## src/rtl/mips_pkg.sv

```systemverilog
// rtl/mips_pkg.sv - shared MIPS-32 pipeline constants, IF/ID action encoding and PC alignment helper
package mips_pkg;

    localparam int          XLEN             = 32;
    localparam int          INSTR_ALIGN      = 2;
    localparam logic [31:0] NOP_INSTR        = 32'h0000_0000;
    localparam logic [31:0] RESET_PC_DEFAULT = 32'h0000_0000;

    typedef enum logic [2:0] {
        IFID_RESET,
        IFID_FLUSH,
        IFID_HOLD,
        IFID_BUBBLE,
        IFID_FETCH
    } ifid_action_e;

    function automatic logic [XLEN-1:0] align_pc(input logic [XLEN-1:0] addr);
        return {addr[XLEN-1:INSTR_ALIGN], {INSTR_ALIGN{1'b0}}};
    endfunction

endpackage

```

## src/rtl/pc_register.sv

```systemverilog
// rtl/pc_register.sv - program counter with reset/redirect/hold/increment priority
module pc_register
    import mips_pkg::*;
#(
    parameter logic [31:0] RESET_PC = RESET_PC_DEFAULT
) (
    input  logic        clk_i,
    input  logic        rst_i,
    input  logic        redirect_i,
    input  logic [31:0] redirect_target_i,
    input  logic        pcwrite_i,
    input  logic        imem_ready_i,
    output logic [31:0] pc_o,
    output logic [31:0] pc_plus4_o
);

    logic [31:0] pc_q;
    logic [31:0] pc_d;

    assign pc_plus4_o = pc_q + 32'd4;
    assign pc_o       = pc_q;

    // Redirect beats any hold; an unfinished fetch keeps the PC on the same word.
    always_comb begin
        pc_d = pc_q;
        if (redirect_i) begin
            pc_d = align_pc(redirect_target_i);
        end else if (pcwrite_i && imem_ready_i) begin
            pc_d = pc_plus4_o;
        end
    end

    always_ff @(posedge clk_i) begin
        if (rst_i) begin
            pc_q <= RESET_PC;
        end else begin
            pc_q <= pc_d;
        end
    end

endmodule

```

## src/rtl/if_fetch_stage.sv

```systemverilog
// rtl/if_fetch_stage.sv - MIPS-32 instruction fetch stage with IF/ID register and perf counters
module if_fetch_stage
    import mips_pkg::*;
#(
    parameter logic [31:0] RESET_PC = RESET_PC_DEFAULT,
    parameter int          CNT_W    = 16
) (
    input  logic             clk_i,
    input  logic             rst_i,
    input  logic             pcwrite_i,
    input  logic             if_id_write_i,
    input  logic             redirect_i,
    input  logic [31:0]      redirect_target_i,
    output logic             imem_req_o,
    output logic [31:0]      imem_addr_o,
    input  logic [31:0]      imem_rdata_i,
    input  logic             imem_ready_i,
    output logic [31:0]      if_id_instr_o,
    output logic [31:0]      if_id_pc4_o,
    output logic             if_id_valid_o,
    output logic             fetch_stall_o,
    output logic [CNT_W-1:0] perf_fetch_cnt_o,
    output logic [CNT_W-1:0] perf_bubble_cnt_o
);

    logic [31:0]      pc;
    logic [31:0]      pc_plus4;
    ifid_action_e     action;
    logic [31:0]      instr_q, instr_d;
    logic [31:0]      pc4_q, pc4_d;
    logic             valid_q, valid_d;
    logic [CNT_W-1:0] fetch_cnt_q, fetch_cnt_d;
    logic [CNT_W-1:0] bubble_cnt_q, bubble_cnt_d;

    pc_register #(
        .RESET_PC(RESET_PC)
    ) u_pc_register (
        .clk_i             (clk_i),
        .rst_i             (rst_i),
        .redirect_i        (redirect_i),
        .redirect_target_i (redirect_target_i),
        .pcwrite_i         (pcwrite_i),
        .imem_ready_i      (imem_ready_i),
        .pc_o              (pc),
        .pc_plus4_o        (pc_plus4)
    );

    assign imem_addr_o   = pc;
    assign imem_req_o    = !rst_i;
    assign fetch_stall_o = imem_req_o && !imem_ready_i;

    // A flush must win over an ID-stage hold so a squashed instruction never survives.
    always_comb begin
        action = IFID_FETCH;
        if (rst_i) begin
            action = IFID_RESET;
        end else if (redirect_i) begin
            action = IFID_FLUSH;
        end else if (!if_id_write_i) begin
            action = IFID_HOLD;
        end else if (!imem_ready_i) begin
            action = IFID_BUBBLE;
        end
    end

    always_comb begin
        instr_d      = instr_q;
        pc4_d        = pc4_q;
        valid_d      = valid_q;
        fetch_cnt_d  = fetch_cnt_q;
        bubble_cnt_d = bubble_cnt_q;
        case (action)
            IFID_RESET, IFID_FLUSH, IFID_BUBBLE: begin
                instr_d = NOP_INSTR;
                pc4_d   = 32'h0;
                valid_d = 1'b0;
            end
            IFID_FETCH: begin
                instr_d = imem_rdata_i;
                pc4_d   = pc_plus4;
                valid_d = 1'b1;
            end
            default: ;
        endcase
        if (action == IFID_FETCH && fetch_cnt_q != {CNT_W{1'b1}}) begin
            fetch_cnt_d = fetch_cnt_q + CNT_W'(1);
        end
        if ((action == IFID_FLUSH || action == IFID_BUBBLE) && bubble_cnt_q != {CNT_W{1'b1}}) begin
            bubble_cnt_d = bubble_cnt_q + CNT_W'(1);
        end
    end

    always_ff @(posedge clk_i) begin
        if (rst_i) begin
            instr_q      <= NOP_INSTR;
            pc4_q        <= 32'h0;
            valid_q      <= 1'b0;
            fetch_cnt_q  <= '0;
            bubble_cnt_q <= '0;
        end else begin
            instr_q      <= instr_d;
            pc4_q        <= pc4_d;
            valid_q      <= valid_d;
            fetch_cnt_q  <= fetch_cnt_d;
            bubble_cnt_q <= bubble_cnt_d;
        end
    end

    assign if_id_instr_o     = instr_q;
    assign if_id_pc4_o       = pc4_q;
    assign if_id_valid_o     = valid_q;
    assign perf_fetch_cnt_o  = fetch_cnt_q;
    assign perf_bubble_cnt_o = bubble_cnt_q;

endmodule

```

## config.mk

```make
export PLATFORM = ihp-sg13g2
export DESIGN_NAME = if_fetch_stage
export DESIGN_NICKNAME = d
export VERILOG_FILES = /design/src/rtl/mips_pkg.sv /design/src/rtl/pc_register.sv /design/src/rtl/if_fetch_stage.sv
export SDC_FILE = /design/constraint.sdc
export NUM_CORES = 1
export LEC_CHECK = 0
export ABC_AREA = 0
export BUFFER_PORTS_ARGS = -buffer_cell sg13g2_buf_2
export CELL_PAD_IN_SITES_DETAIL_PLACEMENT = 1
export CELL_PAD_IN_SITES_GLOBAL_PLACEMENT = 1
export CORE_MARGIN = 30
export CORE_UTILIZATION = 38
export DETAILED_ROUTE_END_ITERATION = 6
export PLACE_DENSITY = 0.86
export SLEW_MARGIN = 20
export SYNTH_ARGS = -nofsm -noshare
export SYNTH_HDL_FRONTEND = slang
export SYNTH_SLANG_ARGS = --single-unit
```

## constraint.sdc

```tcl
create_clock -name clk_i -period 1.42 [get_ports clk_i]
set_input_delay 0.071 -clock clk_i [delete_from_list [all_inputs] [get_ports clk_i]]
set_output_delay 0.071 -clock clk_i [all_outputs]
set_load 0.05 [all_outputs]
```

Word level (Yosys, flattened, before mapping)
Cells that the tools add are included.
{"block": "word_totals", "out_inout_bits": 131, "ff_bits": 129}
{"block": "op_classes", "n_mux": 9, "n_eq_ne": 5, "n_reduce_logical": 12, "n_addsub": 3}
{"cell": "$pmux W32 S2", "n": 2}
{"cell": "$mux W32", "n": 2}
{"cell": "$add A16 B1 Y16 const B", "n": 2}
{"cell": "$add A32 B3 Y32 const B", "n": 1}
{"cell": "$ne A16 B16 Y1 const B", "n": 2}
{"cell": "$mux W3", "n": 4}
{"cell": "$logic_and A1 B1 Y1", "n": 4}
{"cell": "$reduce_bool A2 Y1", "n": 2}
{"cell": "$eq A3 B1 Y1 const B", "n": 1}
{"cell": "$eq A3 B2 Y1 const B", "n": 1}
{"cell": "$eq A3 B3 Y1 const B", "n": 1}
{"cell": "$logic_not A3 Y1", "n": 1}
{"cell": "$reduce_or A3 Y1", "n": 1}
{"cell": "$logic_not A1 Y1", "n": 2}
{"cell": "$pmux W1 S2", "n": 1}
{"cell": "$reduce_or A2 Y1", "n": 1}
{"cell": "$logic_or A1 B1 Y1", "n": 1}

Depth between registers and ports, before layout
Gate-level depths: netlist (run 1).
{"block": "depth", "word_depth": 7, "mapped_depth": 9, "ltp_nobuf": 5}

Hierarchy
Synthesis (run 1) repeated with hierarchy kept, for this count alone.
{"block": "unflattened", "hier_cells": 731, "hier_area_um2": 12181.3}
{"module": "if_fetch_stage", "cells_per_inst": 402, "instances": 1, "area_each_um2": 7520.1}
{"module": "pc_register", "cells_per_inst": 329, "instances": 1, "area_each_um2": 4661.2}

Worst setup path before layout (run 1)
Ideal clock, no wire load.
{"block": "synth_path", "path_type": "flip-flop to flip-flop", "from": "register u_pc_register.pc_q[6] (netlist: u_pc_register.pc_o[6])", "to": "register u_pc_register.pc_q[31] (netlist: u_pc_register.pc_o[31])", "n_path_buf": 2, "setup_ns": 0.125, "synth_period_minus_slack_ns": 1.538, "path_stages_with_launch": 8, "arrival_ns": 1.413, "path_slack_ns": -0.118, "path_cell_list": "dfrbpq_1 > buf_16 > nand4_1 > nor2_2 > and4_1 > buf_8 > mux2_1 > a21oi_2"}
{"block": "synth_between", "elab_chain_len": 3}
{"item": "start, declared", "line_no": "pc_register.sv:17", "rtl": "logic [31:0] pc_q;"}
{"item": "start signal, assigned", "line_no": "pc_register.sv:37", "rtl": "pc_q <= pc_d;"}
{"item": "$add A32 B3 Y32", "line_no": "pc_register.sv:20", "rtl": "assign pc_plus4_o = pc_q + 32'd4;"}
{"item": "$mux W32", "line_no": "pc_register.sv:28", "rtl": "end else if (pcwrite_i && imem_ready_i) begin"}
{"item": "$mux W32", "line_no": "pc_register.sv:26", "rtl": "if (redirect_i) begin"}
Every way passes these cells. The select of a mux whose other input is x is not followed.
A chain may end at the register's enable or synchronous reset.

Final worst setup path (run 1)
{"block": "layout_path", "from": "register u_pc_register.pc_q[14] (netlist: u_pc_register.pc_o[14])", "to": "register pc4_q[30] (netlist: if_id_pc4_o[30])"}
{"block": "layout_between", "elab_chain_len": 2}
{"item": "$add A32 B3 Y32", "line_no": "pc_register.sv:20"}
{"item": "$pmux W32 S2", "line_no": "if_fetch_stage.sv:72", "rtl": "case (action)"}
{"item": "end signal, assigned", "line_no": "if_fetch_stage.sv:102", "rtl": "pc4_q <= pc4_d;"}
{"item": "end, declared", "line_no": "if_fetch_stage.sv:30", "rtl": "logic [31:0] pc4_q, pc4_d;"}
Every way passes these cells.

==> impl_metrics.env, run 1 <==
export IMPL_htreeDepth=5
export IMPL_fin_cells=1151
export IMPL_cts_buffers=49
export IMPL_drive_above_1_share_pct=24.2
export IMPL_grt_pass1_vias=6648
export IMPL_ios=201
export IMPL_maxSlewHeadroom_pct=86.2
export IMPL_grt_pass1_wl_um=53400
export IMPL_fin_nets=1217
export IMPL_taps=0
export IMPL_viasPerCell=5.60
export IMPL_setup_viol=0
export IMPL_ff_latch_area_um2=6140
export IMPL_route_metal3_wl_um=14300
export IMPL_clk_pin_slew_ns=0.02
export IMPL_cp_arrival_ns=1.59
export IMPL_wl_per_cell_um=32.1
export IMPL_min_period_over_period_pct=95.5
export IMPL_n_antenna_cell=0
export IMPL_yosys_cell_types_count=34
export IMPL_num_rows=46
export IMPL_drc=0
export IMPL_grt_max_degree=17
export IMPL_period_needed_ns=1.36
export IMPL_cp_top_family="simple AND/OR/NAND/NOR gates"
export IMPL_timing_setup_tns_ns=0
export IMPL_netlist_instances=683
export IMPL_failed_checks="fanout limit"
export IMPL_ys_seq_area_share_pct=52.7
export IMPL_worst_ep_required_time_ns=1.66
export IMPL_cpMostUsedCell="and3_1"
export IMPL_yosys_register_bits=125
export IMPL_crit_buf_inv=1
export IMPL_irDropWorstVdd_mv=13.0
export IMPL_ys_flop_type="dfrbpq_1"
export IMPL_clock_sinks=125
export IMPL_crit_fanout=8
export IMPL_routed_wl_um=36900
export IMPL_dr_wl_metal4_um=2000
export IMPL_grt_busiest_layer="Metal2"
export IMPL_first_pass_iters=5
export IMPL_dieArea_um2=55200
export IMPL_synth_area_leaders="dfrbpq_1 53%, xor2_1 4.9%, nand2_1 3.8%, o21ai_1 3.7%, xnor2_1 3.6%"
export IMPL_synth_top_area_share_pct=52.7
export IMPL_cap_violations=0
export IMPL_netlist_area_um2=11600
export IMPL_gr_usage_metal2_pct=23.9
export IMPL_area_delta_synth_final_pct=46.6
export IMPL_finalClockSkew_ns=0.0112
export IMPL_initial_core_util_pct=38.4
export IMPL_critPathLaunchType="flip-flop"
export IMPL_grt_antenna_before_repair=1
export IMPL_grtUsageTotal_pct=8.75
export IMPL_globalRoutemetal4Util_pct=0.760
export IMPL_antenna_left=0
export IMPL_fmax_mhz=738
export IMPL_syn_area_per_cell_um2=17.0
export IMPL_powerDensity_nw_per_um2=613
export IMPL_fillCellCount=2026
export IMPL_multi_input_area_um2=4630
export IMPL_dieHeight_um=235
export IMPL_initialDrtViolationCount=444
export IMPL_die_w_um=235
export IMPL_drv_fanout=1
export IMPL_hold_viol=0
export IMPL_leakage_nw=832
export IMPL_cp_cell_sequence="and3_1 > and3_1 > and4_2 > buf_1 > a21o_1 > nand3_1"
export IMPL_core_um2=30300
export IMPL_power_mw=10.4
export IMPL_cts_root_buffer="buf_8"
export IMPL_cts_tree="done"
export IMPL_tightest_slew_ns=0.345
export IMPL_slew_violations=0
export IMPL_via_count=6442
export IMPL_grt_metal3_usage_pct=11.8
export IMPL_wl_metal2_um=20700
export IMPL_placedCellCount=1026
export IMPL_slowest_delay_ns=0.30
export IMPL_end_kind="flip-flop"
export IMPL_cp_slowest_cell="and4_2"
export IMPL_insertion_delay_ns=0.37
export IMPL_overflow=0
export IMPL_clock_path_buffers=3
export IMPL_yosysWarnings=1
export IMPL_portBuffers=194
export IMPL_crit_type="flip-flop to flip-flop"
export IMPL_gp_congestion=0.553
export IMPL_dpl_hpwl_um=25500
export IMPL_min_path_type="input pin to flip-flop"
export IMPL_outcome="complete, but fails checks"
export IMPL_yosysTopAreaCell="dfrbpq_1"
[flip-flops by register name, indices dropped and copies added, names as in the netlist]
name / count
perf_fetch_cnt_o: 16
if_id_instr_o: 32
u_pc_register.pc_o: 30
if_id_pc4_o: 30
if_id_valid_o: 1
perf_bubble_cnt_o: 16
[cells in the mapped netlist, drive strengths merged (2+ instances only)]
library cell,count
dfrbpq,125
nand2,61
buf,60
inv,50
o21ai,47
a21oi,44
xor2,39
a22oi,38
nor2,37
nand3,32
xnor2,29
nand4,25
and2,22
nor3,19
and3,13
and4,12
nor4,9
nor2b,5
a21o,4
mux2,3
or2,3
nand2b,2
[power by group]
part | internal (mW) | switching (mW)
sequential | 4.88 | 0.0499
combinational | 0.287 | 0.457
clock | 3.36 | 1.41
[kinds of logic after synthesis]
kind of cell,after synthesis,share of synthesized area [%]
buffers and inverters,110,7.51
other,2,0.125
multiplexers,3,0.468
AO/OA/AOI/OAI,133,11.2
flip-flops,125,52.7
AND/OR/NAND/NOR,242,19.5
XOR/XNOR,68,8.49
[metal layers]
metal,share of wire (%),vias to the layer above
Metal3,39,202
Metal2,56,3012
Metal1,-,3228
Metal5,0,-
Metal4,5.4,0
[cell type report]
class	count	area share (%)
flip-flops and latches	125	36.0
multi-input cells	446	27.2
repair buffers	346	20.6
clock buffers	52	8.96
tie cells	129	5.50
inverters	50	1.60
clock inverters	3	0.0959
[worst paths after layout]
| check | from | endpoint | slack, ns | cells after the start |
|---|---|---|---|---|
| worst max register to register | u_pc_register.pc_o[14] | if_id_pc4_o[30] | 0.06 | 6 |
| worst max-delay path | u_pc_register.pc_o[14] | if_id_pc4_o[30] | 0.06 | 6 |
| worst min register to register | if_id_pc4_o[22] | if_id_pc4_o[22] | 0.28 | 2 |
| worst min-delay path | redirect_i | if_id_valid_o | 0.03 | 3 |
[layout by cell type (no fill, tap or decap)]
cell type / count
mux2_1: 3
tiehi: 125
nor2_1: 36
nor2_2: 1
nor3_2: 4
a22oi_1: 38
a21oi_1: 42
nand2_1: 61
nor4_1: 4
buf_4: 1
nand3_1: 32
o21ai_1: 47
nor4_2: 5
or2_1: 3
dfrbpq_1: 116
dlygate4sd3_1: 65
nand4_1: 25
dfrbpq_2: 9
a21oi_2: 2
and3_1: 13
a21o_1: 4
nand2b_1: 2
buf_1: 77
inv_1: 53
tielo: 4
and2_1: 22
nor3_1: 15
buf_2: 204
buf_8: 35
buf_16: 16
nand3b_1: 1
and4_1: 11
xnor2_1: 29
nor2b_1: 5
and4_2: 1
or3_1: 1
xor2_1: 39
[tightest hold or removal path: stages]
cell	delay [ns]
buf_2	0.10
nor2_1	0.09
and2_1	0.09
[through the flow]
step	hold slack (ns)	setup WS (ns)	instance area, um2	util, %
after floorplan	0.181	-0.00224	12600	-
after global placement	0.254	0.0898	14400	47.4
after detailed placement	0.259	-0.00495	14400	47.4
after CTS	0.00167	0.00716	16900	55.9
after global routing	0.00183	-0.00738	17000	56.2
final	0.0256	0.0646	17000	56.2
[repair_timing]
item / in CTS / in global routing
gates resized for setup: 0 / 6
hold buffers: 64 / 1
endpoints found under the setup margin: 0 / 34
setup buffers: 0 / 5
endpoints found under the hold margin: 64 / 1
Power figures use the tool's default switching activity.
==> inputs of run 2 (changes only) <==
- CORE_UTILIZATION: 38 -> 30
- PLACE_DENSITY: 0.86 -> 0.71
- REMOVE_ABC_BUFFERS: unset -> 1
- SLEW_MARGIN: 20 -> 30
==> impl_metrics.env, run 2 (same netlist as run 1, synthesis figures left out) <==
export IMPL_critPathLaunchType="flip-flop"
export IMPL_post_place_ws_ns=0.0572
export IMPL_overflow=0
export IMPL_maxSlewHeadroom_pct=89.8
export IMPL_antenna_left=0
export IMPL_min_period_over_period_pct=91.7
export IMPL_final_cell_mix="205 x buf_2, 125 x dfrbpq_1, 125 x tiehi"
export IMPL_crit_fanout=8
export IMPL_core_um2=38600
export IMPL_total_switching_power_mw=1.88
export IMPL_die_w_um=257
export IMPL_cap_violations=0
export IMPL_ios=201
export IMPL_wl_per_cell_um=30.0
export IMPL_timing_setup_tns_ns=0
export IMPL_combPwrFrac_pct=7.2
export IMPL_cts_buffers=49
export IMPL_clock_power_share_pct=45.6
export IMPL_area_delta_synth_final_pct=47.3
export IMPL_gp_congestion=0.563
export IMPL_worst_ep_required_time_ns=1.67
export IMPL_tightest_slew_ns=0.255
export IMPL_sw_frac_of_total_pct=18.1
export IMPL_htreeDepth=5
export IMPL_hold_viol=0
export IMPL_end_kind="flip-flop"
export IMPL_initialDrtViolationCount=247
export IMPL_grtUsageTotal_pct=6.96
export IMPL_outcome="complete, but fails checks"
export IMPL_dieHeight_um=257
export IMPL_dieArea_um2=66000
export IMPL_min_path_type="input pin to flip-flop"
export IMPL_cp_cell_sequence="and3_1 > and3_1 > and4_2 > buf_1 > nand4_1 > nand3_1"
export IMPL_slew_violations=0
export IMPL_via_count=6018
export IMPL_grt_max_degree=17
export IMPL_failed_checks="fanout limit"
export IMPL_pwr_share_seq_pct=47.3
export IMPL_fin_nets=1228
export IMPL_fmax_mhz=768
export IMPL_slowest_delay_ns=0.29
export IMPL_crit_type="flip-flop to flip-flop"
export IMPL_grt_antenna_before_repair=0
export IMPL_drive_above_1_share_pct=23.8
export IMPL_initial_core_util_pct=30.1
export IMPL_insertion_delay_ns=0.37
export IMPL_utilization_pct=44.4
export IMPL_leakage_nw=1350
export IMPL_grt_pass1_vias=6626
export IMPL_portBuffers=194
export IMPL_power_mw=10.4
export IMPL_period_needed_ns=1.30
export IMPL_cts_tree="done"
export IMPL_powerDensity_nw_per_um2=607
export IMPL_setup_ws_ns=0.118
export IMPL_final_common_cell="buf_2"
export IMPL_cp_slowest_cell="and4_2"
export IMPL_finalClockSkew_ns=0.00566
export IMPL_dpl_hpwl_um=26600
export IMPL_first_pass_iters=4
export IMPL_clock_path_buffers=3
export IMPL_num_rows=52
export IMPL_grt_pass1_wl_um=51400
export IMPL_taps=0
export IMPL_cpMostUsedCell="and3_1"
export IMPL_intPower_mw=8.51
export IMPL_drv_fanout=1
export IMPL_largest_register_ffs=32
export IMPL_cts_root_buffer="buf_8"
export IMPL_drc=0
export IMPL_setup_viol=0
export IMPL_cp_arrival_ns=1.55
export IMPL_design_area_um2=17100
export IMPL_dpl_cell_area_um2=14500
export IMPL_viasPerCell=5.19
export IMPL_clock_sinks=125
export IMPL_fillCellCount=2671
export IMPL_routed_wl_um=34800
export IMPL_clk_pin_slew_ns=0.02
export IMPL_n_antenna_cell=0
export IMPL_irDropWorstVdd_mv=10.9
export IMPL_rsz0062_at_grt="no"
[run 2: worst paths after layout]
| path | start | endpoint | slack, ns | cells after the start |
|---|---|---|---|---|
| worst max-delay path | u_pc_register.pc_o[26] | if_id_pc4_o[30] | 0.12 | 6 |
| worst min register to register | if_id_pc4_o[12] | if_id_pc4_o[12] | 0.28 | 2 |
| worst max register to register | u_pc_register.pc_o[26] | if_id_pc4_o[30] | 0.12 | 6 |
| worst min-delay path | imem_ready_i | if_id_valid_o | 0.03 | 3 |
[run 2: critical path: cells and delay by family (launching register included)]
kind | cells | cell delay [ns]
flops | 1 | 0.23
buf+inv | 1 | 0.13
simple gates | 5 | 0.83
[run 2: stage by stage]
stage	cells	hold slack [ns]
after global routing	1159	0.0133
after CTS	1158	0.0164
after detailed placement	1042	0.265
after floorplan	750	0.121
after global placement	1042	0.258
final	1159	0.0320
[run 2: what timing repair did]
action | in CTS | in global routing
endpoints found under the setup margin | 0 | 14
hold buffers | 64 | 0
endpoints found under the hold margin | 62 | 0
setup buffers | 0 | 1
resized for setup | 0 | 6
[run 2: metal layers]
metal | vias to the layer above | track usage, % | wire, um | share of wire (%)
Metal1 | 3246 | - | - | -
Metal2 | 2714 | 18.1 | 19800 | 57
Metal3 | 58 | 10.5 | 14500 | 42
Metal4 | 0 | 0.0656 | 463 | 1.3
Metal5 | - | 0 | 0 | 0
[run 2: final cells by class]
class	count	area [um2]	area share (%)
clock buffers	49	1500	8.78
clock inverters	3	16.3	0.0954
repair buffers	357	3640	21.2
tie cells	129	936	5.47
multi-input cells	446	4630	27.0
inverters	50	274	1.60
flip-flops and latches	125	6120	35.8
[run 2: power groups by stage]
stage	combinational (mW)	clock (mW)	sequential, mW
floorplan	0.183	0	5.10
global placement	0.620	0	4.94
detailed placement	0.629	0	4.95
CTS	0.746	4.81	4.91
global route	0.815	4.99	4.91
finish	0.747	4.73	4.91
==> inputs of run 3 (changes only) <==
- SYNTH_HIERARCHICAL: unset -> 1
==> impl_metrics.env, run 3 <==
export IMPL_outcome="complete, but fails checks"
export IMPL_failed_checks="fanout limit"
export IMPL_n_antenna_cell=0
export IMPL_netlist_area_um2=12200
export IMPL_overflow=0
export IMPL_setup_viol=0
export IMPL_rsz0062_at_grt="yes"
export IMPL_clock_sinks=127
export IMPL_yosys_area_share_simple_pct=24.4
export IMPL_hold_viol=0
export IMPL_synth_xor_area_share_pct=5.48
export IMPL_min_to="u_pc_register/pc_o[4]"
export IMPL_irDropWorstVdd_mv=12.0
export IMPL_cts_root_buffer="buf_8"
export IMPL_clock_path_buffers=3
export IMPL_setup_ws_ns=0.0738
export IMPL_ff_latch_area_um2=6220
export IMPL_netlist_instances=731
export IMPL_die_w_um=262
export IMPL_initial_core_util_pct=30.2
export IMPL_grt_pass1_vias=7139
export IMPL_finalClockSkew_ns=0.0156
export IMPL_dieHeight_um=262
export IMPL_synthMuxAreaShare_pct=0.447
export IMPL_synth_comb_area_leader="simple AND/OR/NAND/NOR gates"
export IMPL_routed_wl_um=38100
export IMPL_power_mw=10.6
export IMPL_syn_area_per_cell_um2=16.7
export IMPL_post_place_ws_ns=0.0585
export IMPL_num_rows=53
export IMPL_min_period_over_period_pct=94.8
export IMPL_min_path_type="input pin to flip-flop"
export IMPL_grtUsageTotal_pct=7.21
export IMPL_yosysMostFrequentCell="dfrbpq_1"
export IMPL_fin_nets=1296
export IMPL_antenna_left=0
export IMPL_synth_common_cells="127 x dfrbpq_1, 80 x inv_1, 64 x a22oi_1, 46 x nor2_1, 45 x a21oi_1"
export IMPL_period_needed_ns=1.35
export IMPL_hold_depth=5
export IMPL_fillCellCount=2851
export IMPL_ios=201
export IMPL_ys_flop_type="dfrbpq_1"
export IMPL_first_pass_iters=6
export IMPL_r2r_end="u_pc_register/pc_o[19]"
export IMPL_area_delta_synth_final_pct=47.1
export IMPL_fmax_mhz=743
export IMPL_taps=0
export IMPL_final_common_cell="buf_2"
export IMPL_final_cell_mix="215 x buf_2, 127 x dfrbpq_1, 127 x tiehi"
export IMPL_yosys_cell_types_count=36
export IMPL_critPathLaunchType="flip-flop"
export IMPL_yosysWarnings=4
export IMPL_insertion_delay_ns=0.37
export IMPL_dpl_hpwl_um=28400
export IMPL_timing_setup_tns_ns=0
export IMPL_slew_violations=0
export IMPL_dieArea_um2=68400
export IMPL_portBuffers=196
export IMPL_via_count=6827
export IMPL_grt_max_degree=17
export IMPL_viasPerCell=5.57
export IMPL_worst_ep_required_time_ns=1.66
export IMPL_cap_violations=0
export IMPL_grt_pass1_wl_um=55600
export IMPL_cp_arrival_ns=1.58
export IMPL_grt_antenna_before_repair=0
export IMPL_wl_per_cell_um=31.1
export IMPL_drc=0
export IMPL_synth_top_area_share_pct=51.1
export IMPL_htreeDepth=5
export IMPL_multi_input_area_um2=5050
export IMPL_leakage_nw=1390
export IMPL_crit_type="flip-flop to flip-flop"
export IMPL_cts_tree="done"
export IMPL_tightest_slew_ns=0.280
export IMPL_synth_area_leaders="dfrbpq_1 51%, a22oi_1 5.7%, xnor2_1 4.4%, inv_1 3.6%, a21oi_1 3.4%"
export IMPL_ys_seq_area_share_pct=51.1
export IMPL_rr_worst_depth=6
export IMPL_hp_start="pcwrite_i"
export IMPL_yosysTopAreaCell="dfrbpq_1"
export IMPL_reg2reg_setup_slack_ns=0.07
export IMPL_maxSlewHeadroom_pct=88.8
export IMPL_r2r_start="u_pc_register/pc_o[4]"
export IMPL_cts_buffers=49
export IMPL_end_kind="flip-flop"
export IMPL_synth_compound_area_share_pct=11.0
export IMPL_yosys_register_bits=127
export IMPL_initialDrtViolationCount=410
export IMPL_drive_above_1_share_pct=24.7
export IMPL_clk_pin_slew_ns=0.03
export IMPL_core_um2=40300
export IMPL_crit_fanout=7
export IMPL_drv_fanout=1
export IMPL_powerDensity_nw_per_um2=591
export IMPL_gp_congestion=0.525
==> run 3: layer usage <==
layer	global-route usage [%]	up-vias	wire [um]
Metal5	0	-	0
Metal4	0.413	0	1480
Metal3	9.88	115	14400
Metal2	19.6	3193	22300
Metal1	-	3519	-
==> run 3: critical path, stage by stage, from the launching register on <==
cell and delay, ns:
dfrbpq_1 0.23, nand3_1 0.15, buf_1 0.13, buf_1 0.15, nor3_1 0.27, a21oi_1 0.14
nor4_2 0.13
==> run 3: final cells by class <==
class | instances | area share (%)
clock buffer | 49 | 8.39
clock inverter | 1 | 0.0304
inverter | 80 | 2.43
multi-input combinational | 469 | 28.2
sequential | 127 | 34.7
tie | 131 | 5.30
timing repair buffer | 368 | 21.0
==> run 3: where the power goes <==
part | switching (mW) | internal [mW] | total, mW
clock network | 1.43 | 3.34 | 4.77
logic | 0.496 | 0.313 | 0.810
registers | 0.0494 | 4.95 | 5.00
total | 1.98 | 8.60 | 10.6
==> run 3: worst max-delay path by stage <==
stage	startpoint	to	slack, ns
floorplan	rst_i	if_id_instr_o[0]	-0.47
global placement	u_pc_register/pc_o[4]	if_id_pc4_o[29]	0.1
detailed placement	u_pc_register/pc_o[8]	if_id_pc4_o[16]	0.06
CTS	u_pc_register/pc_o[8]	if_id_pc4_o[16]	0.02
global route	u_pc_register/pc_o[8]	if_id_pc4_o[16]	-0.008
finish	u_pc_register/pc_o[4]	u_pc_register/pc_o[19]	0.07
==> run 3: through the flow <==
stage          hold slack (ns)  cell area, um2  utilization [%]  instances
6_report                0.0460           17900             44.5       1225
5_1_grt                 0.0409           17900             44.5       1225
4_1_cts                 0.0330           17900             44.3       1221
3_5_place_dp             0.252           15300             38.0       1108
3_3_place_gp             0.249           15300             38.0       1108
2_1_floorplan            0.124           12600                -        807
==> run 3: logic make-up (layout without fill, tap and decap cells) <==
group | after synthesis | in the layout
AOI/OAI and AO/OA | 133 | 133
xor gates and xnor gates | 46 | 46
buffers and inverters | 132 | 498
DFF | 127 | 127
muxes | 3 | 3
other | 3 | 131
and+or+nand+nor | 287 | 287
==> run 3: what timing repair did <==
action,CTS,global route
setup endpoints to repair,0,18
hold buffers,63,0
setup buffers,0,4
resized for setup,0,4
endpoints found under the hold margin,63,0
